**src/rtl/imem_loader_pkg.sv**
```systemverilog
// +-----------------------------------------------------------------------------
// | imem_loader_pkg: shared types and constants for the instruction-memory loader.
// | Rev 1.0
// +-----------------------------------------------------------------------------
`default_nettype none

package imem_loader_pkg;

  localparam int IMEM_DEPTH = 64;
  localparam int LEN_W      = 16;

  typedef enum logic [2:0] {
    IDLE = 3'd0,
    LEN0 = 3'd1,
    LEN1 = 3'd2,
    DATA = 3'd3,
    CHK  = 3'd4,
    DONE = 3'd5,
    ERR  = 3'd6
  } loader_state_t;

endpackage

`default_nettype wire

```
**src/rtl/word_assembler.sv**
```systemverilog
// +-----------------------------------------------------------------------------
// | word_assembler: packs four stream bytes, low byte first, into a 32-bit word.
// | Rev 1.0
// +-----------------------------------------------------------------------------
`default_nettype none

module word_assembler (
  input  logic        clk,
  input  logic        reset,
  input  logic        clear,
  input  logic        byte_en,
  input  logic [7:0]  byte_in,
  output logic [31:0] word,
  output logic        word_complete
);

  logic [1:0]  r_idx;
  logic [23:0] r_shift;

  // The 4th byte is merged combinationally so the word is available on its accepting edge.
  assign word          = {byte_in, r_shift};
  assign word_complete = byte_en && (r_idx == 2'd3);

  always_ff @(posedge clk) begin
    if (reset || clear) begin
      r_idx   <= 2'd0;
      r_shift <= 24'd0;
    end else if (byte_en) begin
      r_idx   <= r_idx + 2'd1;
      r_shift <= {byte_in, r_shift[23:8]};
    end
  end

endmodule

`default_nettype wire

```
**src/rtl/imem_loader.sv**
```systemverilog
// +-----------------------------------------------------------------------------
// | imem_loader: parses a length-prefixed byte stream into instruction-memory writes
// | and holds the CPU in reset until the image is complete. Option: IMEM_LOADER_CHECKSUM_EN.
// | Rev 1.0
// +-----------------------------------------------------------------------------
`default_nettype none

module imem_loader
  import imem_loader_pkg::*;
#(
  parameter int DEPTH  = IMEM_DEPTH,
  parameter int ADDR_W = $clog2(DEPTH)
) (
  input  logic              clk,
  input  logic              reset,
  input  logic              start,
  input  logic              byte_valid,
  input  logic [7:0]        byte_data,
  output logic              byte_ready,
  output logic              wr_en,
  output logic [ADDR_W-1:0] wr_addr,
  output logic [31:0]       wr_data,
  output logic              busy,
  output logic              done,
  output logic              err,
  output logic              cpu_hold
);

  localparam logic [LEN_W-1:0] c_depth = LEN_W'(DEPTH);

  loader_state_t     r_state;
  logic [LEN_W-1:0]  r_len;
  logic [ADDR_W:0]   r_word_cnt;
`ifdef IMEM_LOADER_CHECKSUM_EN
  logic [7:0]        r_csum;
`endif

  logic              w_accept;
  logic              w_start_ok;
  logic [LEN_W-1:0]  w_len;
  logic              w_len_bad;
  logic [ADDR_W:0]   w_next_cnt;
  logic              w_last_word;
  logic              w_asm_en;
  logic [31:0]       w_word;
  logic              w_word_complete;

  assign w_accept    = byte_valid && byte_ready;
  assign w_start_ok  = start && (r_state == IDLE || r_state == DONE || r_state == ERR);
  assign w_len       = {byte_data, r_len[7:0]};
  assign w_len_bad   = (w_len == '0) || (w_len > c_depth);
  assign w_next_cnt  = r_word_cnt + 1'b1;
  assign w_last_word = (LEN_W'(w_next_cnt) == r_len);
  assign w_asm_en    = w_accept && (r_state == DATA);

  word_assembler u_word_assembler (
    .clk           (clk),
    .reset         (reset),
    .clear         (w_start_ok),
    .byte_en       (w_asm_en),
    .byte_in       (byte_data),
    .word          (w_word),
    .word_complete (w_word_complete)
  );

  always_ff @(posedge clk) begin
    if (reset) begin
      r_state    <= IDLE;
      r_len      <= '0;
      r_word_cnt <= '0;
`ifdef IMEM_LOADER_CHECKSUM_EN
      r_csum     <= 8'd0;
`endif
      byte_ready <= 1'b0;
      wr_en      <= 1'b0;
      wr_addr    <= '0;
      wr_data    <= 32'd0;
      busy       <= 1'b0;
      done       <= 1'b0;
      err        <= 1'b0;
      cpu_hold   <= 1'b1;
    end else begin
      wr_en <= 1'b0;
      case (r_state)
        IDLE, DONE, ERR: begin
          if (start) begin
            r_state    <= LEN0;
            r_word_cnt <= '0;
`ifdef IMEM_LOADER_CHECKSUM_EN
            r_csum     <= 8'd0;
`endif
            byte_ready <= 1'b1;
            busy       <= 1'b1;
            done       <= 1'b0;
            err        <= 1'b0;
            cpu_hold   <= 1'b1;
          end
        end
        LEN0: begin
          if (w_accept) begin
            r_len[7:0] <= byte_data;
            r_state    <= LEN1;
          end
        end
        LEN1: begin
          if (w_accept) begin
            r_len <= w_len;
            if (w_len_bad) begin
              r_state    <= ERR;
              err        <= 1'b1;
              busy       <= 1'b0;
              byte_ready <= 1'b0;
            end else begin
              r_state <= DATA;
            end
          end
        end
        DATA: begin
`ifdef IMEM_LOADER_CHECKSUM_EN
          if (w_accept) r_csum <= r_csum ^ byte_data;
`endif
          if (w_word_complete) begin
            wr_en      <= 1'b1;
            wr_addr    <= r_word_cnt[ADDR_W-1:0];
            wr_data    <= w_word;
            r_word_cnt <= w_next_cnt;
            if (w_last_word) begin
`ifdef IMEM_LOADER_CHECKSUM_EN
              r_state    <= CHK;
`else
              r_state    <= DONE;
              done       <= 1'b1;
              cpu_hold   <= 1'b0;
              busy       <= 1'b0;
              byte_ready <= 1'b0;
`endif
            end
          end
        end
`ifdef IMEM_LOADER_CHECKSUM_EN
        CHK: begin
          if (w_accept) begin
            busy       <= 1'b0;
            byte_ready <= 1'b0;
            if (byte_data == r_csum) begin
              r_state  <= DONE;
              done     <= 1'b1;
              cpu_hold <= 1'b0;
            end else begin
              r_state  <= ERR;
              err      <= 1'b1;
            end
          end
        end
`endif
        default: begin
          r_state    <= IDLE;
          byte_ready <= 1'b0;
          busy       <= 1'b0;
        end
      endcase
    end
  end

endmodule

`default_nettype wire

```
**config.mk**
```make
export PLATFORM = ihp-sg13g2
export DESIGN_NAME = imem_loader
export DESIGN_NICKNAME = d
export VERILOG_FILES = /design/src/rtl/imem_loader_pkg.sv /design/src/rtl/word_assembler.sv /design/src/rtl/imem_loader.sv
export SDC_FILE = /design/constraint.sdc
export NUM_CORES = 1
export LEC_CHECK = 0
export BUFFER_PORTS_ARGS = -buffer_cell sg13g2_buf_2
export CORE_MARGIN = 20
export CORE_UTILIZATION = 55
export DETAILED_ROUTE_END_ITERATION = 8
export GPL_ROUTABILITY_DRIVEN = 0
export PLACE_DENSITY = 0.82
export SLEW_MARGIN = 5
export SYNTH_ARGS = -nofsm -noshare
export SYNTH_HDL_FRONTEND = slang
export SYNTH_SLANG_ARGS = --single-unit
```
**constraint.sdc**
```tcl
create_clock -name clk -period 2.7 [get_ports clk]
set_input_delay 0.54 -clock clk [delete_from_list [all_inputs] [get_ports clk]]
set_output_delay 0.54 -clock clk [all_outputs]
set_load 0.05 [all_outputs]
```
==> results of run 1 <==
## logic make-up (layout without fill, tap and decap cells)
group,count (synthesis),count (layout)
AND/OR/NAND/NOR,236,236
flip-flops,95,95
AO/OA/AOI/OAI,113,113
multiplexers,4,4
other,1,95
XOR/XNOR,9,9
buffers and inverters,49,119
## worst max-delay path by stage
stage / from / end / slack (ns) / cells after the start
2_1_floorplan: byte_valid / r_word_cnt[6] / 1.22 / 9
3_3_place_gp: byte_valid / wr_data[12] / 0.80 / 9
3_5_place_dp: byte_valid / wr_data[16] / 0.71 / 9
4_1_cts: r_state[2] / wr_data[16] / 0.99 / 8
5_1_grt: r_state[1] / wr_data[25] / 0.81 / 8
6_report: r_state[2] / wr_data[16] / 0.98 / 8
## sequential cells by signal (all words and copies together) (netlist names)
name	flops
u_word_assembler.r_shift	24
u_word_assembler.r_idx	2
wr_en	1
done	1
wr_addr	6
r_len	16
r_state	3
busy	1
cpu_hold	1
err	1
r_word_cnt	7
wr_data	32
## power by group through the flow
stage               logic [W]  clock network (W)  registers (W)
finish               0.000379           0.000781        0.00199
global route         0.000418           0.000846        0.00199
CTS                  0.000376           0.000794        0.00199
detailed placement   0.000374                  0        0.00201
global placement     0.000362                  0        0.00201
floorplan            0.000270                  0        0.00203
## layer usage
layer   track usage, %  wire length [um]
Metal2           21.42              8238
Metal3           11.37              6022
Metal4               0               643
Metal5               0                 0
## layout make-up
type	instances	area [sq um]	share of cell area [%]
clock inverters	1	5.443	0.05594
inverters	8	43.55	0.4475
multi-input cells	362	3170	32.58
tie cells	95	689.5	7.086
flip-flops and latches	95	4654	47.83
repair buffers	93	776.6	7.981
clock buffers	17	391.9	4.028
## cells in the final DEF (no fill, tap or decap), drive strengths merged, types with 8 or more instances in the layout
cell    Yosys  layout
a21oi      93      93
o21ai       8       8
nand2     147     147
nor2       26      26
tiehi       1      95
inv         8       9
dfrbpq     95      95
nor3        8       8
buf        40     110
nand2b     19      19
## synth_stat cells, drive strengths merged (2+ instances only)
master,n,area share [%]
a22oi,5,0.65
xnor2,5,0.87
nand2b,19,2.1
mux2,4,0.90
and2,2,0.22
nand3,5,0.55
and3,2,0.31
or2,6,0.68
a21oi,93,10
dfrbpq,95,56
or4,2,0.35
nand3b,3,0.46
buf,40,4.9
inv,8,0.52
nor4,3,0.39
nor3,8,1.0
o21ai,8,0.87
a21o,6,0.92
nand4,5,0.66
nor2b,5,0.55
nor2,26,2.3
nand2,147,13
or3,3,0.46
xor2,4,0.70
## through the flow
stage | setup slack (ns) | total power [W] | util (%) | instance area, sq um | std cells
3_5_place_dp | 0.7102 | 0.002383 | 65.07 | 9333 | 653
6_report | 0.9765 | 0.003147 | 67.84 | 9731 | 671
5_1_grt | 0.8142 | 0.003253 | 67.84 | 9731 | 671
4_1_cts | 0.9899 | 0.003157 | 67.84 | 9731 | 671
2_1_floorplan | 1.221 | 0.002299 | - | 8981 | 601
3_3_place_gp | 0.7976 | 0.002368 | 65.07 | 9333 | 653
## critical path: cells and delay by family (launching register included)
family / cells / cell delay, ns
AO/OA/AOI/OAI: 1 / 0.07
flip-flops: 1 / 0.24
AND/OR/NAND/NOR: 4 / 0.73
buffers and inverters: 3 / 0.56
==> flow_summary.yaml, run 1 <==
run_status:
  outcome: "finished with violations"
  violations: "fanout limit"
floorplan:
  design.die.area_sq_mm: 0.02652
  taps: 0
  dieHeight_um: 162.8
  initial_core_util_pct: 57.86
  design.core.area_sq_mm: 0.01434
  floorplan.rows: 31
  num_io_pins: 56
  die_x_extent_um: 162.8
detailed_routing:
  antenna_left: 0
  via_to_cell_ratio: 5.553
  wire_per_inst_um: 22.21
  vias: 3726
  route.detailed.drc: 0
  drt_pre_antenna_iters: 4
  drtIter0Drc: 233
  wire_length_reported_by_the_detailed_router_um: 14910
cts:
  clk-insertion-delay-late_ns: 0.34
  clock_tree.htree_level_count: 4
  post_cts.repair.setup_buffers: 0
  hold_buffers: 0
  clock-root-buffer: "buf_4"
  cts.sink_count: 95
  cts_resized: 0
  cts-root-to-sink-buffers: 2
  total_clock_buffers_created_by_cts: 17
  clkTransAtPathRegs_ns: 0.03
  tritoncts: "built"
finish:
  final_net_count: 684
  areaGrowthSynthToFinish_pct: 17.25
  antenna_cells_inserted: 0
  fill_cell_count: 706
  post_route_cells_drive_above_1_share_pct: 11.62
yosys:
  ys_ff_latch: 95
  syn-instance-count: 507
  synth_xor_xnor_area_share_pct: 1.574
  synth.lib_cells_used.distinct: 34
  synthMuxAreaShare_pct: 0.8964
  synth_compound_gate_area_share_pct: 12.79
  sequential_area_share_after_synthesis_pct: 56.08
  ys_warn_count: 1
  synth_ff_type: "dfrbpq_1"
  synth-simple-area-share_pct: 22.93
  synth_comb_area_leader: "simple AND/OR/NAND/NOR gates"
  syn-cell-area_sq_mm: 0.008299
  syn-mean-instance-area_sq_um: 16.37
critical_path:
  cpPeakStageDelay_ns: 0.24
  worst_ep_required_time_ns: 2.91
  cp-start-kind: "flip-flop"
  critical_path_arrival_ns: 1.93
  largest_driver_fanout_on_the_critical_path: 8
  r2r_start: "r_state[2]"
  crit_path_end_kind: "flip-flop"
  regToRegSetupSlack_ns: 0.98
  r2r_end: "wr_data[16]"
  crit_chain: "nand3b_1, or2_1, nor2_1, buf_2, buf_1, buf_1, nand2_1, a21oi_1"
  worst_r2r_path_depth: 8
  cpMostUsedCell: "buf_1"
  worst_path_max_delay_cell: "dfrbpq_1"
  worstSetupPathType: "reg2reg"
timing:
  grt_setup_unrepaired: "no"
  finalHoldViolCount: 0
  maxSlewHeadroom_pct: 88.99
  drv_fanout: 1
  final.setup_skew_ns: 0.005213
  finalSetupViolCount: 0
  finalCriticalPeriod_ns: 1.723
  setup_total_negative_slack_ns: 0
  report.final.slew_viol_count: 0
  portion_of_the_clock_cycle_consumed_by_the_worst_path_in_the_final_layout_pct: 63.83
  fmax_mhz: 580.2
  hold-worst-slack_ns: 0.2954
  max_slew.worst_pin.slew_ns: 0.2760
worst_hold_path:
  hold_end: "wr_addr[3]"
  hold_path_startpoint: "wr_addr[3]"
  timing.hold.worst_path_depth: 2
  worst_hold_path_type: "reg2reg"
pwr:
  netSwitchingFraction_pct: 19.26
  p_comb_share_pct: 12.1
  power.share.clock_pct: 24.8
  power.leakage_nw: 328.7
  p_per_area_mw_per_mm2: 323.4
  p_seq_share_pct: 63.1
  internal-power_w: 0.002541
  vdd.ir_drop.worst_uv: 24920
  switchingPower_w: 0.0006063
run:
  max_cap_viol_count: 0
global_routing:
  track_usage_pct: 7.895
  global_route_total_overflow: 0
  antenna_violations_before_repair: 0
  first_global_vias: 3741
  grt_start_max_net_pins: 17
  grt_first_pass_wirelength_um: 23900
placed_design:
  hpwl_um: 11620
  placement.io_buffers: 55
Power figures use the tool's default switching activity.
==> run 2, diff against run 1 <==
- ABC_AREA: unset -> 1
- PLACE_DENSITY: 0.82 -> 0.83
- clock period: 2.7 -> 1.6 ns (I/O delays scaled with it)
==> run 2 against run 1 <==
Net effect:
- the flow still finishes with violations (fanout limit)
- synthesized area shrank 5.0%
- final cell count grew 3.6%
- synthesized cell count shrank 0.59%
==> flow_summary.yaml, run 2 <==
global_routing:
  grt_first_pass_wirelength_um: 23580
  track_usage_pct: 8.026
  first_global_vias: 3767
  grt_start_max_net_pins: 17
  antenna_violations_before_repair: 0
  global_route_total_overflow: 0
floorplan:
  die_x_extent_um: 159.8
  taps: 0
  initial_core_util_pct: 58.19
  design.core.area_sq_mm: 0.01355
  dieHeight_um: 159.8
  num_io_pins: 56
  floorplan.rows: 30
  design.die.area_sq_mm: 0.02552
timing:
  drv_fanout: 1
  max_slew.worst_pin.slew_ns: 0.2583
  report.final.slew_viol_count: 0
  fmax_mhz: 656.3
  final.setup_skew_ns: 0.004275
  finalSetupViolCount: 0
  finalCriticalPeriod_ns: 1.524
  maxSlewHeadroom_pct: 89.70
  grt_setup_unrepaired: "yes"
  finalHoldViolCount: 0
  portion_of_the_clock_cycle_consumed_by_the_worst_path_in_the_final_layout_pct: 95.23
critical_path:
  largest_driver_fanout_on_the_critical_path: 5
  crit_path_end_kind: "flip-flop"
  r2r_end: "busy"
  worst_r2r_path_depth: 11
  worst_ep_required_time_ns: 1.81
  regToRegSetupSlack_ns: 0.08
  r2r_start: "r_word_cnt[1]"
  cp-start-kind: "flip-flop"
  worstSetupPathType: "reg2reg"
  crit_end: "busy"
  critical_path_arrival_ns: 1.73
  setup_crit_start: "r_word_cnt[1]"
pwr:
  vdd.ir_drop.worst_uv: 8816
  power.leakage_nw: 284.8
  p_per_area_mw_per_mm2: 548.2
  post-layout-total-power_w: 0.005303
detailed_routing:
  vias: 3770
  wire_per_inst_um: 21.62
  route.detailed.drc: 0
  antenna_left: 0
  drt_pre_antenna_iters: 4
  wire_length_reported_by_the_detailed_router_um: 15030
  via_to_cell_ratio: 5.424
  drtIter0Drc: 241
cts:
  tritoncts: "built"
  clock_tree.htree_level_count: 4
  hold_buffers: 0
  cts.sink_count: 95
  total_clock_buffers_created_by_cts: 17
  clk-insertion-delay-late_ns: 0.33
  clock-root-buffer: "buf_4"
  clkTransAtPathRegs_ns: 0.04
  cts-root-to-sink-buffers: 2
yosys:
  syn-mean-instance-area_sq_um: 15.65
  ys_ff_latch: 95
  synthTopCellsByCount: "95 x dfrbpq_1, 94 x nand2_1, 88 x a21oi_1"
  synth.area.top_cells: "dfrbpq_1 59%, a21oi_1 10%, nand2_1 8.6%"
  syn-instance-count: 504
  synth_ff_type: "dfrbpq_1"
  syn-cell-area_sq_mm: 0.007887
  ys_warn_count: 1
  synth_largest_type_area_fraction_pct: 59.01
  synth.lib_cells_used.distinct: 20
  most_common_cell_in_the_synthesized_netlist: "dfrbpq_1"
  synth_top_cell_by_area: "dfrbpq_1"
  sequential_area_share_after_synthesis_pct: 59.01
finish:
  post_route_cells_drive_above_1_share_pct: 11.94
  top_regs: "wr_data x32, u_word_assembler.r_shift x24, r_len x16"
  layout.cells.most_common_list: "95 x dfrbpq_1, 95 x tiehi, 92 x nand2_1"
  final_net_count: 708
  areaGrowthSynthToFinish_pct: 22.66
  final_cell_count_no_fill: 695
  largest_register_ffs: 32
  antenna_cells_inserted: 0
  regMostFlops: "wr_data"
placed_design:
  placement.io_buffers: 55
  placed_cells_incl_taps: 674
  hpwl_um: 11780
worst_hold_path:
  worst_hold_path_type: "in2reg"
run:
  max_cap_viol_count: 0
run_status:
  violations: "fanout limit"
  outcome: "finished with violations"
[run 2: cell types whose count changed after synthesis, sizes merged, moves of 4 or more]
cell	previous run	this run
mux2	4	0
o21ai	8	60
or2	6	0
nand2	147	95
nand3	5	13
a21oi	93	88
buf	40	25
nand2b	19	6
inv	8	73
a21o	6	0
[run 2: cells by family after synthesis]
family	Yosys count	synth area share, %
other	1	0.09202
flip-flops	95	59.01
XOR/XNOR	5	0.9202
buffers and inverters	98	7.338
AO/OA/AOI/OAI	151	17.44
AND/OR/NAND/NOR	154	15.21
[run 2: stage by stage]
| step | setup slack, ns | setup TNS, ns | hold slack [ns] | utilization [%] | area [sq um] |
|---|---|---|---|---|---|
| 6_report | 0.07626 | 0 | 0.2002 | 71.38 | 9674 |
| 5_1_grt | -0.03362 | -0.04330 | 0.1815 | 71.38 | 9674 |
| 4_1_cts | 0.05960 | 0 | 0.1851 | 71.08 | 9634 |
| 3_5_place_dp | 0.1026 | 0 | 0.2791 | 68.15 | 9237 |
| 3_3_place_gp | 0.1846 | 0 | 0.2750 | 68.15 | 9237 |
| 2_1_floorplan | 0.1443 | 0 | 0.2659 | - | 8569 |
[run 2: per-layer routing]
metal   up-vias  wire (um)  track usage [%]
Metal1     1996          -                -
Metal2     1624       8015            21.44
Metal3      144       5957            11.44
Metal4        6       1038           0.4937
Metal5        -         15                0
[run 2: final cells by class]
class / count / area (sq um)
Clock buffer: 17 / 391.9
Clock inverter: 1 / 5.443
Fill cell: 657 / 3879
Inverter: 73 / 399.2
Multi-Input combinational cell: 310 / 2662
Sequential cell: 95 / 4654
Tie cell: 95 / 689.5
Timing Repair Buffer: 104 / 872.7
[run 2: how the worst min path moves through the flow]
stage                       from           to  slack (ns)  depth (start not counted)
global placement     wr_data[13]  wr_data[13]        0.27                          2
global route        byte_data[0]  wr_data[24]        0.18                          3
floorplan              r_len[15]    r_len[15]        0.27                          2
finish                     reset     cpu_hold        0.20                          3
CTS                        reset     cpu_hold        0.19                          3
detailed placement     r_len[15]    r_len[15]        0.28                          2
[run 2: critical path, cell delays in order (launching register included)]
cell      delay (ns)
dfrbpq_1        0.24
nand2_2         0.11
nor3_2          0.11
nand3_1         0.18
buf_1           0.11
nand2_1         0.06
xnor2_1         0.13
nand3_1         0.11
nand2_1         0.11
nand2_1         0.10
nand2b_1        0.05
nor2b_1         0.10
[run 2: power by group]
| part | switching [W] | internal, W | total (W) |
|---|---|---|---|
| clock network | 0.000543 | 0.000755 | 0.00130 |
| logic | 0.000448 | 0.000186 | 0.000634 |
| registers | 0.0000390 | 0.00333 | 0.00337 |
[run 2: what timing repair did]
item	4_1_cts	5_1_grt
setup endpoints to repair	0	9
resized for setup	0	5
setup buffers	0	3
